**src/rtl/ms5611_frame_unpack.sv**
```systemverilog
// Drains the MS5611 SPI driver receive FIFO after each data-ready strobe and
// unpacks PROM coefficients C1..C6 or raw D2/D1 conversions onto registered outputs.
module ms5611_frame_unpack #(
  parameter int         FIFO_RD_LAT = 1,
  parameter logic [2:0] STA_INIT    = 3'd1,
  parameter logic [2:0] STA_SEND    = 3'd4
) (
  input  logic        CLK,
  input  logic        RST,
  input  logic        Dat_Rdy_Sig,
  input  logic [2:0]  sta_in,
  input  logic [3:0]  Rx_Dat_Cnt,
  input  logic        Rx_FIFO_Full,
  input  logic [7:0]  Rx_FIFO_dat,
  output logic        Rx_FIFO_RD_Req,
  output logic [15:0] prom_c1,
  output logic [15:0] prom_c2,
  output logic [15:0] prom_c3,
  output logic [15:0] prom_c4,
  output logic [15:0] prom_c5,
  output logic [15:0] prom_c6,
  output logic        prom_valid,
  output logic [23:0] d1_raw,
  output logic [23:0] d2_raw,
  output logic        meas_valid,
  output logic        frame_err,
  output logic        busy
);

  typedef enum logic [2:0] {S_IDLE, S_RD, S_WAIT, S_CAP, S_DONE} state_t;

  localparam logic [1:0] WAIT_LOAD = (FIFO_RD_LAT > 1) ? 2'(FIFO_RD_LAT - 2) : 2'd0;

  state_t            state_q, state_d;
  logic              is_prom_q, is_prom_d;
  logic [4:0]        k_q, k_d, k_next, frame_len;
  logic [1:0]        wait_q, wait_d;
  logic [13:0][7:0]  buf_q, buf_d;
  logic [5:0][15:0]  prom_q, prom_d, words;
  logic              prom_valid_q, prom_valid_d;
  logic              meas_valid_q, meas_valid_d;
  logic              frame_err_q, frame_err_d;
  logic [23:0]       d1_q, d1_d, d2_q, d2_d;
  logic              fifo_empty, bad_word, rd_req;

  function automatic logic is_bad(input logic [15:0] w);
    return (w == 16'h0000) || (w == 16'hFFFF);
  endfunction

  assign fifo_empty = (Rx_Dat_Cnt == 4'd0) && !Rx_FIFO_Full;
  assign frame_len  = is_prom_q ? 5'd16 : 5'd6;
  assign k_next     = k_q + 5'd1;

  // Bytes 14/15 are never used, so only the first 14 byte slots are kept.
  always_comb begin
    words[0] = {buf_q[2],  buf_q[3]};
    words[1] = {buf_q[4],  buf_q[5]};
    words[2] = {buf_q[6],  buf_q[7]};
    words[3] = {buf_q[8],  buf_q[9]};
    words[4] = {buf_q[10], buf_q[11]};
    words[5] = {buf_q[12], buf_q[13]};
    bad_word = is_bad(words[0]) | is_bad(words[1]) | is_bad(words[2]) |
               is_bad(words[3]) | is_bad(words[4]) | is_bad(words[5]);
  end

  always_comb begin
    state_d      = state_q;
    is_prom_d    = is_prom_q;
    k_d          = k_q;
    wait_d       = wait_q;
    buf_d        = buf_q;
    prom_d       = prom_q;
    prom_valid_d = prom_valid_q;
    meas_valid_d = 1'b0;
    frame_err_d  = frame_err_q;
    d1_d         = d1_q;
    d2_d         = d2_q;
    rd_req       = 1'b0;
    case (state_q)
      S_IDLE: begin
        if (Dat_Rdy_Sig) begin
          if (sta_in == STA_INIT) begin
            is_prom_d = 1'b1;
            k_d       = '0;
            state_d   = S_RD;
          end else if (sta_in == STA_SEND) begin
            is_prom_d = 1'b0;
            k_d       = '0;
            state_d   = S_RD;
          end else begin
            frame_err_d = 1'b1;
          end
        end
      end
      S_RD: begin
        if (fifo_empty) begin
          frame_err_d = 1'b1;
          state_d     = S_IDLE;
        end else begin
          rd_req = 1'b1;
          if (FIFO_RD_LAT > 1) begin
            wait_d  = WAIT_LOAD;
            state_d = S_WAIT;
          end else begin
            state_d = S_CAP;
          end
        end
      end
      S_WAIT: begin
        if (wait_q == 2'd0) state_d = S_CAP;
        else                wait_d  = wait_q - 2'd1;
      end
      S_CAP: begin
        if (k_q < 5'd14) buf_d[k_q[3:0]] = Rx_FIFO_dat;
        if (is_prom_q && (k_q == 5'd0)) prom_valid_d = 1'b0;
        k_d = k_next;
        // The last byte is taken straight from the FIFO so results appear in DONE.
        if (k_next == frame_len) begin
          state_d = S_DONE;
          if (is_prom_q) begin
            prom_d       = words;
            prom_valid_d = 1'b1;
            if (bad_word) frame_err_d = 1'b1;
          end else if (prom_valid_q) begin
            d2_d         = {buf_q[0], buf_q[1], buf_q[2]};
            d1_d         = {buf_q[3], buf_q[4], Rx_FIFO_dat};
            meas_valid_d = 1'b1;
          end else begin
            frame_err_d = 1'b1;
          end
        end else begin
          state_d = S_RD;
        end
      end
      S_DONE:  state_d = S_IDLE;
      default: state_d = S_IDLE;
    endcase
    if (Dat_Rdy_Sig && (state_q != S_IDLE)) frame_err_d = 1'b1;
  end

  always_ff @(posedge CLK) begin
    if (RST) begin
      state_q      <= S_IDLE;
      is_prom_q    <= 1'b0;
      k_q          <= '0;
      wait_q       <= '0;
      buf_q        <= '0;
      prom_q       <= '0;
      prom_valid_q <= 1'b0;
      meas_valid_q <= 1'b0;
      frame_err_q  <= 1'b0;
      d1_q         <= '0;
      d2_q         <= '0;
    end else begin
      state_q      <= state_d;
      is_prom_q    <= is_prom_d;
      k_q          <= k_d;
      wait_q       <= wait_d;
      buf_q        <= buf_d;
      prom_q       <= prom_d;
      prom_valid_q <= prom_valid_d;
      meas_valid_q <= meas_valid_d;
      frame_err_q  <= frame_err_d;
      d1_q         <= d1_d;
      d2_q         <= d2_d;
    end
  end

  assign Rx_FIFO_RD_Req = rd_req;
  assign prom_c1        = prom_q[0];
  assign prom_c2        = prom_q[1];
  assign prom_c3        = prom_q[2];
  assign prom_c4        = prom_q[3];
  assign prom_c5        = prom_q[4];
  assign prom_c6        = prom_q[5];
  assign prom_valid     = prom_valid_q;
  assign meas_valid     = meas_valid_q;
  assign frame_err      = frame_err_q;
  assign d1_raw         = d1_q;
  assign d2_raw         = d2_q;
  assign busy           = (state_q != S_IDLE);

endmodule

```
**config.mk**
```make
export PLATFORM = ihp-sg13g2
export DESIGN_NAME = ms5611_frame_unpack
export DESIGN_NICKNAME = d
export VERILOG_FILES = /design/src/rtl/ms5611_frame_unpack.sv
export SDC_FILE = /design/constraint.sdc
export NUM_CORES = 1
export LEC_CHECK = 0
export ABC_AREA = 1
export BUFFER_PORTS_ARGS = -buffer_cell sg13g2_buf_4
export CAP_MARGIN = 20
export CORE_ASPECT_RATIO = 1.5
export CORE_MARGIN = 24
export CORE_UTILIZATION = 45
export CTS_CLUSTER_SIZE = 6
export DETAILED_ROUTE_END_ITERATION = 10
export PLACE_DENSITY = 0.69
export SKIP_LAST_GASP = 1
export SLEW_MARGIN = 15
export SYNTH_ARGS = -nofsm -noshare
export SYNTH_HDL_FRONTEND = slang
export SYNTH_SLANG_ARGS = --single-unit
```
**constraint.sdc**
```tcl
create_clock -name CLK -period 1.34 [get_ports CLK]
set_input_delay 0.134 -clock CLK [delete_from_list [all_inputs] [get_ports CLK]]
set_output_delay 0.134 -clock CLK [all_outputs]
set_load 0.1 [all_outputs]
```
**ihp-sg13g2_excerpts/config.mk**
```make
# Excerpt of ihp-sg13g2/config.mk
# A value set with ?= is a default, which the design's own settings replace.
export DONT_USE_CELLS += \
sg13g2_lgcp_1 \
sg13g2_sighold \
sg13g2_slgcp_1 \
sg13g2_dfrbp_2
export IO_PLACER_V ?= Metal2
export IO_PLACER_H ?= Metal3
export CORE_MARGIN ?= 17.5
export PLACE_DENSITY ?= 0.65
export MIN_ROUTING_LAYER    ?= Metal2
export MAX_ROUTING_LAYER    ?= Metal5
```
**ihp-sg13g2_excerpts/tech.lef**
```lef
# Excerpt of ihp-sg13g2/lef/sg13g2_tech.lef
LAYER Metal2
  TYPE ROUTING ;
  DIRECTION VERTICAL ;
  PITCH 0.48 ;
  WIDTH 0.20 ;
END Metal2
LAYER Metal3
  TYPE ROUTING ;
  DIRECTION HORIZONTAL ;
  PITCH 0.42 ;
  WIDTH 0.20 ;
END Metal3
LAYER Metal4
  TYPE ROUTING ;
  DIRECTION VERTICAL ;
  PITCH 0.48 ;
  WIDTH 0.20 ;
END Metal4
LAYER Metal5
  TYPE ROUTING ;
  DIRECTION HORIZONTAL ;
  PITCH 0.42 ;
  WIDTH 0.20 ;
END Metal5
# Excerpt of ihp-sg13g2/lef/sg13g2_stdcell.lef
SITE CoreSite
  CLASS CORE ;
  SIZE 0.48 BY 3.78 ;
END CoreSite
```
**ihp-sg13g2_excerpts/setRC.tcl**
```tcl
# Excerpt of ihp-sg13g2/setRC.tcl
# kohm/um and pF/um, for estimates until the routed wires are extracted.
set_layer_rc -layer Metal2 -resistance 2.53519E-03 -capacitance 1.69121E-04
set_layer_rc -layer Metal3 -resistance 1.54329E-03 -capacitance 1.82832E-04
set_layer_rc -layer Metal4 -resistance 6.31424E-04 -capacitance 1.66454E-04
set_layer_rc -layer Metal5 -resistance 6.84051E-04 -capacitance 8.57431E-05
set_wire_rc -signal -resistance 2.07259E-03 -capacitance 1.73072E-04
set_wire_rc -clock -resistance 2.48603E-03 -capacitance 1.44812E-04
```
**ihp-sg13g2_excerpts/cells.lib**
```liberty
/* An excerpt, not the whole library; the values are those that the flow read. Cells: for some kinds
   of gate, the type with the most instances after synthesis (run 1). Some cells of the worst setup
   path after layout (run 1) are included. Some of that path's arcs have their delay table, in full.
   Further tables are examples, with their first few index points only. Other cells, attributes and
   tables are omitted. */
/* ihp-sg13g2/lib/sg13g2_stdcell_typ_1p20V_25C.lib */
library (sg13g2_stdcell_typ_1p20V_25C) {
  delay_model : table_lookup;
  capacitive_load_unit (1,pf);
  leakage_power_unit : "1pW";
  time_unit : "1ns";
  voltage_unit : "1V";
  input_threshold_pct_fall : 50;
  input_threshold_pct_rise : 50;
  nom_temperature : 25;
  nom_voltage : 1.2;
  output_threshold_pct_fall : 50;
  output_threshold_pct_rise : 50;
  slew_lower_threshold_pct_fall : 20;
  slew_lower_threshold_pct_rise : 20;
  slew_upper_threshold_pct_fall : 80;
  slew_upper_threshold_pct_rise : 80;
  operating_conditions (sg13g2_stdcell_typ_1p20V_25C) {
    process : 1;
    temperature : 25;
    voltage : 1.2;
  }
  power_lut_template (POWER_7x7ds1) {
    variable_1 : input_transition_time;
    variable_2 : total_output_net_capacitance;
  }
  lu_table_template (TIMING_DELAY_7x7ds1) {
    variable_1 : input_net_transition;
    variable_2 : total_output_net_capacitance;
  }
  power_lut_template (passive_POWER_7x1ds1) {
    variable_1 : input_transition_time;
  }
  cell (sg13g2_a21oi_1) {
    area : 9.072;
    cell_leakage_power : 114.477;
    pin (Y) {
      direction : "output";
      function : "!((A1*A2)+B1)";
      internal_power () {
        related_pin : "B1";
        rise_power (POWER_7x7ds1) {
          index_1 ("0.0186, 0.0966, 0.174");
          index_2 ("0.001, 0.0234, 0.039");
          values ( \
            "0.00220478, 0.00264468, 0.0026041", \
            "0.00214634, 0.00240001, 0.00244723", \
            "0.00229774, 0.00232475, 0.00238325" \
          );
        }
      }
    }
    pin (A1) {
      direction : "input";
      capacitance : 0.00301392;
    }
    pin (A2) {
      direction : "input";
      capacitance : 0.00304949;
    }
    pin (B1) {
      direction : "input";
      capacitance : 0.00287829;
    }
  }
  cell (sg13g2_buf_4) {
    area : 14.5152;
    pin (X) {
      direction : "output";
      function : "A";
      timing () {
        related_pin : "A";
        timing_sense : positive_unate;
        timing_type : combinational;
        cell_fall (TIMING_DELAY_7x7ds1) {
          index_1 ("0.0186, 0.0966, 0.174, 0.3294, 0.6408, 1.263, 2.5074");
          index_2 ("0.001, 0.0936, 0.156, 0.2592, 0.432, 0.72, 1.2");
          values ( \
            "0.0624446, 0.126646, 0.162059, 0.219971, 0.3164, 0.47678, 0.744084", \
            "0.0998451, 0.165055, 0.200625, 0.258456, 0.354944, 0.515315, 0.782426", \
            "0.124525, 0.191821, 0.227359, 0.285247, 0.381483, 0.541902, 0.809068", \
            "0.159644, 0.231784, 0.267445, 0.325087, 0.421314, 0.581694, 0.848629", \
            "0.206049, 0.287523, 0.324136, 0.381138, 0.476863, 0.636349, 0.903047", \
            "0.260422, 0.356317, 0.393672, 0.451581, 0.546171, 0.704788, 0.970741", \
            "0.316414, 0.433542, 0.476436, 0.536923, 0.632485, 0.792146, 1.05667" \
          );
        }
      }
    }
    pin (A) {
      direction : "input";
      capacitance : 0.00370215;
    }
  }
  cell (sg13g2_dfrbpq_1) {
    area : 48.9888;
    cell_leakage_power : 510.516;
    pin (Q) {
      direction : "output";
      function : "IQ";
    }
    pin (CLK) {
      direction : "input";
      capacitance : 0.00276968;
      internal_power () {
        rise_power (passive_POWER_7x1ds1) {
          index_1 ("0.0186, 0.0966");
          values ( \
            "0.0110468, 0.0106605" \
          );
        }
      }
    }
    pin (D) {
      direction : "input";
      capacitance : 0.00141962;
    }
    pin (RESET_B) {
      direction : "input";
      capacitance : 0.00508666;
    }
    ff (IQ,IQN) {
      clear : "RESET_B'";
      clocked_on : "CLK";
      next_state : "D";
    }
  }
  cell (sg13g2_dfrbpq_2) {
    area : 50.8032;
    pin (Q) {
      direction : "output";
      function : "IQ";
      timing () {
        related_pin : "CLK";
        timing_sense : non_unate;
        timing_type : rising_edge;
        cell_rise (TIMING_DELAY_7x7ds1) {
          index_1 ("0.0186, 0.0966, 0.174, 0.3294, 0.6408, 1.263, 2.5074");
          index_2 ("0.001, 0.0468, 0.078, 0.1296, 0.216, 0.36, 0.6");
          values ( \
            "0.167479, 0.239245, 0.282804, 0.354412, 0.474129, 0.673521, 1.006", \
            "0.205028, 0.276785, 0.320311, 0.392013, 0.511729, 0.711206, 1.04357", \
            "0.230715, 0.302456, 0.345941, 0.417511, 0.537241, 0.736556, 1.0695", \
            "0.269105, 0.340814, 0.384362, 0.455974, 0.575667, 0.774967, 1.10725", \
            "0.3243, 0.396061, 0.439583, 0.511148, 0.630938, 0.830225, 1.16242", \
            "0.400433, 0.47233, 0.515871, 0.587529, 0.707205, 0.906748, 1.23883", \
            "0.502744, 0.575123, 0.618683, 0.690349, 0.810033, 1.00941, 1.34157" \
          );
        }
      }
    }
    pin (CLK) {
      direction : "input";
      capacitance : 0.00277906;
    }
    pin (D) {
      direction : "input";
      capacitance : 0.00142328;
    }
    pin (RESET_B) {
      direction : "input";
      capacitance : 0.00513072;
    }
    ff (IQ,IQN) {
      clear : "RESET_B'";
      clocked_on : "CLK";
      next_state : "D";
    }
  }
  cell (sg13g2_inv_1) {
    area : 5.4432;
    cell_leakage_power : 63.0032;
    pin (Y) {
      direction : "output";
      function : "!(A)";
    }
    pin (A) {
      direction : "input";
      capacitance : 0.00286745;
    }
  }
  cell (sg13g2_nor2_1) {
    area : 7.2576;
    pin (Y) {
      direction : "output";
      function : "!(A+B)";
      timing () {
        related_pin : "A";
        timing_sense : negative_unate;
        timing_type : combinational;
        cell_fall (TIMING_DELAY_7x7ds1) {
          index_1 ("0.0186, 0.0966, 0.174, 0.3294, 0.6408, 1.263, 2.5074");
          index_2 ("0.001, 0.0234, 0.039, 0.0648, 0.108, 0.18, 0.3");
          values ( \
            "0.025147, 0.0766595, 0.111257, 0.168277, 0.263659, 0.422567, 0.687349", \
            "0.0514367, 0.123247, 0.160424, 0.218452, 0.313842, 0.472716, 0.7375", \
            "0.0665129, 0.158645, 0.202051, 0.265063, 0.362905, 0.521918, 0.786488", \
            "0.0866908, 0.21205, 0.267323, 0.343777, 0.45335, 0.618683, 0.883989", \
            "0.113926, 0.290583, 0.365769, 0.466, 0.602317, 0.793894, 1.07699", \
            "0.148626, 0.400171, 0.507214, 0.64446, 0.829718, 1.07396, 1.41199", \
            "0.191444, 0.541828, 0.697173, 0.897456, 1.15292, 1.49153, 1.93182" \
          );
        }
      }
    }
    pin (A) {
      direction : "input";
      capacitance : 0.00304068;
    }
    pin (B) {
      direction : "input";
      capacitance : 0.00291906;
    }
  }
  cell (sg13g2_o21ai_1) {
    area : 9.072;
    cell_leakage_power : 126.64;
    pin (Y) {
      direction : "output";
      function : "!((A1+A2)*B1)";
    }
    pin (A1) {
      direction : "input";
      capacitance : 0.00337155;
    }
    pin (A2) {
      direction : "input";
      capacitance : 0.0033406;
    }
    pin (B1) {
      direction : "input";
      capacitance : 0.00320963;
    }
  }
}
```
# The excerpt's cells in the synthesized netlist (run 1)
# synth_cell_usage
cell_type	n	area_um2
dfrbpq_1	270	13227.0
a21oi_1	270	2449.4
o21ai_1	263	2385.9
inv_1	234	1273.7
nor2_1	94	682.2
buf_4	25	362.9
other types (22)	239	2603.7
total	1395	22984.8

# Cell delays on the worst setup path of the routed design (run 1)
# With extracted wires. A load is pins plus wire; the timer also models wire resistance, so a delay can differ from the table's value at that load.
# layout_path_start
path_kind	register -> register
launch_clk_at_ns	0.3195
# layout_arcs
cell_type	arc	edge_in_out	wire_delay_in_ns	input_slew_ns	load_cap_pF	cell_delay_ns
dfrbpq_2	CLK -> Q	rise -> rise	0.0000	0.0226	0.0164	0.1935
buf_1	A -> X	rise -> rise	0.0001	0.0462	0.0108	0.0903
nand2_2	B -> Y	rise -> fall	0.0002	0.0530	0.0127	0.0709
xnor2_1	B -> Y	fall -> fall	0.0001	0.0648	0.0131	0.1411
nor3_2	C -> Y	fall -> rise	0.0001	0.0947	0.0091	0.1066
nor2_1	A -> Y	rise -> fall	0.0001	0.1004	0.0105	0.0829
nor3_2	A -> Y	fall -> rise	0.0001	0.0559	0.0130	0.1356
buf_1	A -> X	rise -> rise	0.0001	0.1209	0.0040	0.0985
nand2b_1	B -> Y	rise -> fall	0.0000	0.0301	0.0097	0.0788
buf_8	A -> X	fall -> fall	0.0001	0.0684	0.0662	0.1088
buf_16	A -> X	fall -> fall	0.0017	0.0406	0.0435	0.0809
buf_4	A -> X	fall -> fall	0.0013	0.0245	0.0199	0.0783
o21ai_1	A2 -> Y	fall -> rise	0.0003	0.0293	0.0090	0.1192
a21oi_1	B1 -> Y	rise -> fall	0.0001	0.1222	0.0036	0.0576
# layout_path_end
arrival_ns	1.7669
required_ns	1.5347
path_slack_ns	-0.2321

==> results.py, run 1 <==
metrics = {
    "layout": {
        "antenna_cells": 0,
        "fillers": 2457,
        "fin_util": 0.633,
        "drive_gt1_frac": 0.194,
        "final_nets": 2049,
        "area_growth_syn_to_layout_pct": 38.2,
    },
    "sta": {
        "maxSlewHeadroom": 0.891,
        "worstMarginPinSlew_ns": 0.273,
        "rsz0062_at_grt": "yes",
        "tns_ns": -24.37,
        "drv_fanout": 0,
        "setup_viol": 147,
        "clock_skew_ns": 0.0116,
        "fin_worst_hold_slack_ns": 0.0422,
        "layout_min_cycle_time_ns": 1.57,
        "slew_violations": 0,
        "finalCritPeriodShare": 1.17,
        "worst_slack_ns": -0.232,
        "hold_violations": 0,
        "fmax_mhz": 636,
    },
    "route": {
        "drt_iter0_drc": 652,
        "wl_um": 49600,
        "wl_per_cell_um": 24.4,
        "drc": 0,
        "drt_first_pass_iters": 4,
        "ant_nets": 0,
        "metal4_length_um": 1930,
        "route.metal3.wl_um": 18900,
        "vias_per_cell": 5.38,
        "routedLengthmetal2_um": 28800,
        "via_count": 10900,
    },
    "worst_setup_path": {
        "critPathBufInv": 5,
        "cp_data_arrival_time_ns": 1.77,
        "crit_family": "simple AND/OR/NAND/NOR gates",
        "worstSetupPathType": "register to register",
        "crit_start": "k_q[1]",
        "cp_max_fo": 7,
        "critPathCapture": "d1_raw[8]",
        "path_cells": "buf_1, nand2_2, xnor2_1, nor3_2, nor2_1, nor3_2, buf_1, nand2b_1, buf_8, buf_16, buf_4, o21ai_1, a21oi_1",
        "reg2reg_slack_ns": -0.23,
        "crit_path_end_kind": "register",
        "crit_slowest_cell": "dfrbpq_2",
        "rr_endpoint": "d1_raw[8]",
        "worstSetupStartpointType": "register",
        "r2r-start": "k_q[1]",
        "crit_cells": 13,
        "critPathRequiredTime_ns": 1.53,
        "reg2reg_depth": 13,
        "slowest_delay_ns": 0.19,
    },
    "global_routing": {
        "grt_max_degree": 9,
        "antenna_found_initial": 0,
        "gr-total-overflow": 0,
        "grt_first_pass_wirelength_um": 74700,
        "track_usage": 0.0849,
        "grt_pass1_vias": 10600,
    },
    "synthesis": {
        "ys_warn_count": 1,
        "ys.flop_type": "dfrbpq_1",
        "ys_seq_elements": 270,
        "syn_area_mm2": 0.0230,
        "synth_commonest_cells": "a21oi_1 (270), dfrbpq_1 (270), o21ai_1 (263), inv_1 (234), nand2_1 (111)",
        "synthSimpleGateAreaFrac": 0.0873,
        "yosysUniqueCellTypes": 28,
        "synth_top_area_frac": 0.575,
        "yosysTopAreaCell": "dfrbpq_1",
        "muxShareOfSynthArea": 0,
        "synth.area.top_cells": "dfrbpq_1 (58%), a21oi_1 (11%), o21ai_1 (10%), inv_1 (5.5%), nand2_1 (3.5%)",
        "synth_comb_area_leader": "compound AO/OA/AOI/OAI gates",
        "synth_xor_xnor_area_share": 0.00126,
        "ys_seq_area_frac": 0.575,
        "synth_compound_area_frac": 0.211,
        "syn_area_per_cell_um2": 16.5,
        "syn_inst": 1395,
    },
    "clock_network": {
        "cts_tree": "done",
        "clk_latency_ns": 0.32,
        "cts.path.max_buffers": 3,
        "htree_levels": 3,
        "clockRootBuffer": "buf_8",
        "clock_sinks": 270,
        "numCtsBuffers": 54,
        "clkTransAtPathRegs_ns": 0.02,
    },
    "pwr": {
        "p_leak_nw": 1400,
        "p_per_area_mw_per_mm2": 625,
        "peakVddDrop_uv": 10300,
        "power_mw": 19.9,
    },
    "run_status": {
        "outcome": "finished with violations",
        "violations": "setup timing",
    },
    "min_path": {
        "min_path_type": "input port to register",
        "min_path_cells": 3,
    },
    "placed_design": {
        "place_congestion": 0.525,
        "dp_slack_ns": -0.216,
        "dp_hpwl_um": 37500,
        "portBuffers": 167,
    },
    "floorplan": {
        "initial_core_util": 0.458,
        "rows": 72,
        "dieArea_mm2": 0.0755,
        "io_pins": 168,
        "die_y_um": 325,
        "die_w_um": 233,
        "num_tap_cells": 0,
        "core_area_mm2": 0.0502,
    },
    "run": {
        "drv_cap": 0,
    },
}
logic make-up after synthesis:
logic type,count (synthesis)
simple gates,254
flops,270
buf+inv,334
xor+xnor,2
other cells,1
compound gates,534
power breakdown:
part / switching (mW) / total [mW] / internal (mW)
Clock: 2.59 / 8.25 / 5.66
Sequential: 0.0129 / 11.0 / 11.0
Combinational: 0.457 / 0.635 / 0.177
flip-flops by register name, summed over array words and instances, names as in the netlist:
name	count
prom_c2	16
prom_c3	16
meas_valid	1
d1_raw	24
prom_valid	1
state_q	3
prom_c5	16
d2_raw	24
prom_c6	16
k_q	5
prom_c1	16
is_prom_q	1
prom_c4	16
frame_err	1
buf_q	112
wait_q	2
worst min-delay path, stage by stage:
cell and delay (ns):
buf_4 0.07, o21ai_1 0.09, a21oi_1 0.03
routing by layer:
| layer | global-route usage | vias to the layer above | part of all wire |
|---|---|---|---|
| Metal1 | - | 5767 | - |
| Metal3 | 0.116 | 279 | 0.38 |
| Metal5 | 0 | - | 0 |
| Metal4 | 0.00205 | 0 | 0.039 |
| Metal2 | 0.234 | 4883 | 0.58 |
cells in the final DEF, fill, tap and decap left out, types with 10 or more instances in the layout:
cell type and instances:
buf_16 63, buf_8 65, tiehi 270, nand2_2 10
a21oi_2 11, nand2_1 109, a21oi_1 259, buf_2 29
inv_1 232, buf_1 118, o21ai_1 263, buf_4 189
dfrbpq_1 267, nor2_1 93
worst min path at each step:
stage,startpoint,endpoint,slack (ns)
2_1_floorplan,wait_q[1],wait_q[1],0.26
3_5_place_dp,prom_c1[8],prom_c1[8],0.28
5_1_grt,Rx_FIFO_dat[6],buf_q[62],0.008
6_report,Rx_FIFO_dat[6],buf_q[62],0.04
4_1_cts,Rx_FIFO_dat[6],buf_q[62],0.01
3_3_place_gp,wait_q[1],wait_q[1],0.27
metrics by stage:
stage	std cells	cell area (um^2)
2_1_floorplan	1664	25000
3_3_place_gp	1932	27800
4_1_cts	2013	31200
6_report	2031	31800
5_1_grt	2031	31800
3_5_place_dp	1935	27800
final cells by class:
cell class | count | area, um^2 | area share
clock buffer | 57 | 2390 | 0.0752
inverter | 236 | 1300 | 0.0408
multi-input combinational | 790 | 7010 | 0.221
sequential | 270 | 13200 | 0.417
tie | 270 | 1960 | 0.0617
timing repair buffer | 408 | 5880 | 0.185
timing repair:
item,in CTS,in global routing
endpoints found under the setup margin,184,255
pin swaps,19,25
gates resized for setup,86,65
endpoints found under the hold margin,3,0
hold buffers,1,0
setup buffers,21,23
No activity file was read; power rests on OpenSTA's default activity.
==> run 2, diff against run 1 <==
--- a/config.mk
+++ b/config.mk
@@ -19,3 +19,4 @@
 export SYNTH_ARGS = -nofsm -noshare
 export SYNTH_HDL_FRONTEND = slang
 export SYNTH_SLANG_ARGS = --single-unit
+export TNS_END_PERCENT = 5
==> run 2 against run 1 <==
The run still ends with setup timing unresolved; critical path type unchanged; largest power group unchanged; non-clock buffer count shrank 31; critical path depth stayed put; highest routed layer unchanged; maximum frequency decreased by 2.6%; utilization is 2.7 points lower; design area fell by 4.2%.
==> results.py, run 2 (synthesis gave the netlist of run 1 again) <==
metrics = {
    "placed_design": {
        "place_congestion": 0.524,
        "portBuffers": 167,
        "dp_slack_ns": -0.311,
        "dp_hpwl_um": 37600,
    },
    "clock_network": {
        "clock_sinks": 270,
        "cts.path.max_buffers": 3,
        "numCtsBuffers": 54,
        "htree_levels": 3,
        "clkTransAtPathRegs_ns": 0.02,
        "cts_tree": "done",
        "clockRootBuffer": "buf_8",
        "clk_latency_ns": 0.32,
    },
    "route": {
        "drc": 0,
        "via_count": 10500,
        "drt_iter0_drc": 503,
        "ant_nets": 0,
        "wl_per_cell_um": 24.0,
        "wl_um": 48000,
        "vias_per_cell": 5.26,
        "drt_first_pass_iters": 5,
    },
    "layout": {
        "fin_util": 0.607,
        "layout_common_cells": "tiehi (270), a21oi_1 (269), dfrbpq_1 (267)",
        "antenna_cells": 0,
        "top_register": "buf_q",
        "largest_reg_flops": 112,
        "area_growth_syn_to_layout_pct": 32.4,
        "drive_gt1_frac": 0.168,
        "final_nets": 2018,
        "final_common_cell": "tiehi",
    },
    "sta": {
        "clock_skew_ns": 0.0110,
        "finalCritPeriodShare": 1.20,
        "drv_fanout": 0,
        "fin_worst_hold_slack_ns": 0.0442,
        "tns_ns": -42.36,
        "rsz0062_at_grt": "yes",
        "worstMarginPinSlew_ns": 0.304,
        "setup_viol": 259,
        "worst_slack_ns": -0.274,
        "hold_violations": 0,
        "maxSlewHeadroom": 0.879,
        "slew_violations": 0,
        "layout_min_cycle_time_ns": 1.61,
        "fmax_mhz": 619,
    },
    "run_status": {
        "outcome": "finished with violations",
        "violations": "setup timing",
    },
    "pwr": {
        "peakVddDrop_uv": 9740,
        "p_leak_nw": 1440,
        "p_per_area_mw_per_mm2": 651,
        "power_mw": 19.8,
    },
    "worst_setup_path": {
        "critPathBufInv": 4,
        "reg2reg_depth": 13,
        "reg2reg_slack_ns": -0.27,
        "r2r-start": "k_q[1]",
        "slowest_delay_ns": 0.20,
        "worstSetupStartpointType": "register",
        "rr_endpoint": "d2_raw[13]",
        "crit_slowest_cell": "dfrbpq_2",
        "path_cells": "nand3_1, nor2_2, nor2_1, nor2_1, o21ai_1, nor3_2, buf_1, nand2b_1, buf_8, buf_8, buf_8, o21ai_1, a21oi_2",
        "crit_family": "simple AND/OR/NAND/NOR gates",
        "crit_cells": 13,
        "worstSetupPathType": "register to register",
        "cp_data_arrival_time_ns": 1.81,
        "cp_max_fo": 8,
        "crit_top_cell": "buf_8",
        "critPathRequiredTime_ns": 1.53,
        "crit_path_end_kind": "register",
    },
    "global_routing": {
        "grt_pass1_vias": 10500,
        "gr-total-overflow": 0,
        "grt_first_pass_wirelength_um": 74100,
        "antenna_found_initial": 0,
        "track_usage": 0.0838,
        "grt_max_degree": 9,
    },
    "min_path": {
        "hold_end": "buf_q[61]",
        "min_path_type": "input port to register",
        "min_path_cells": 3,
        "hp-start": "Rx_FIFO_dat[5]",
    },
    "floorplan": {
        "num_tap_cells": 0,
        "initial_core_util": 0.458,
        "die_w_um": 233,
        "core_area_mm2": 0.0502,
        "rows": 72,
        "die_y_um": 325,
        "dieArea_mm2": 0.0755,
        "io_pins": 168,
    },
    "run": {
        "drv_cap": 0,
    },
}
run 2: worst max-delay path by stage:
stage	start	end	slack (ns)
floorplan	Rx_Dat_Cnt[3]	state_q[0]	-0.07
global placement	k_q[0]	d1_raw[6]	-0.19
detailed placement	k_q[1]	d2_raw[13]	-0.31
CTS	k_q[1]	d2_raw[5]	-0.17
global route	k_q[1]	d2_raw[18]	-0.34
finish	k_q[1]	d2_raw[13]	-0.27
run 2: metrics by stage:
| step | instances | area, um^2 |
|---|---|---|
| 6_report | 2000 | 30400 |
| 5_1_grt | 2000 | 30400 |
| 4_1_cts | 1997 | 30400 |
| 3_5_place_dp | 1930 | 27800 |
| 3_3_place_gp | 1929 | 27800 |
| 2_1_floorplan | 1664 | 24900 |
run 2: what timing repair did:
| action | CTS | global route |
|---|---|---|
| hold endpoints to repair | 4 | 0 |
| setup endpoints to repair | 222 | 266 |
| cloned | 0 | 0 |
| setup buffers | 9 | 3 |
| hold buffers | 1 | 0 |
| gates resized for setup | 11 | 5 |
| pin swaps | 5 | 6 |
run 2: cell type report:
type / count / area, um^2
Clock buffer: 57 / 2390
Fill cell: 2632 / 19700
Inverter: 236 / 1290
Multi-Input combinational cell: 790 / 6910
Sequential cell: 270 / 13200
Tie cell: 270 / 1960
Timing Repair Buffer: 377 / 4640
run 2: worst min-delay path, delay by kind of cell:
kind                   cells  cell delay (ns)
AO/OA/AOI/OAI              2             0.12
buffers and inverters      1             0.07
run 2: power breakdown:
part / internal, mW / switching [mW]
Clock: 5.66 / 2.56
Sequential: 11.0 / 0.0126
Combinational: 0.160 / 0.440
run 2: metal layers:
metal | track usage | vias up | wire length, um
Metal3 | 0.118 | 185 | 19000
Metal2 | 0.225 | 4645 | 27400
Metal4 | 0.00444 | 0 | 1590
Metal5 | 0 | - | 0
Metal1 | - | 5694 | -
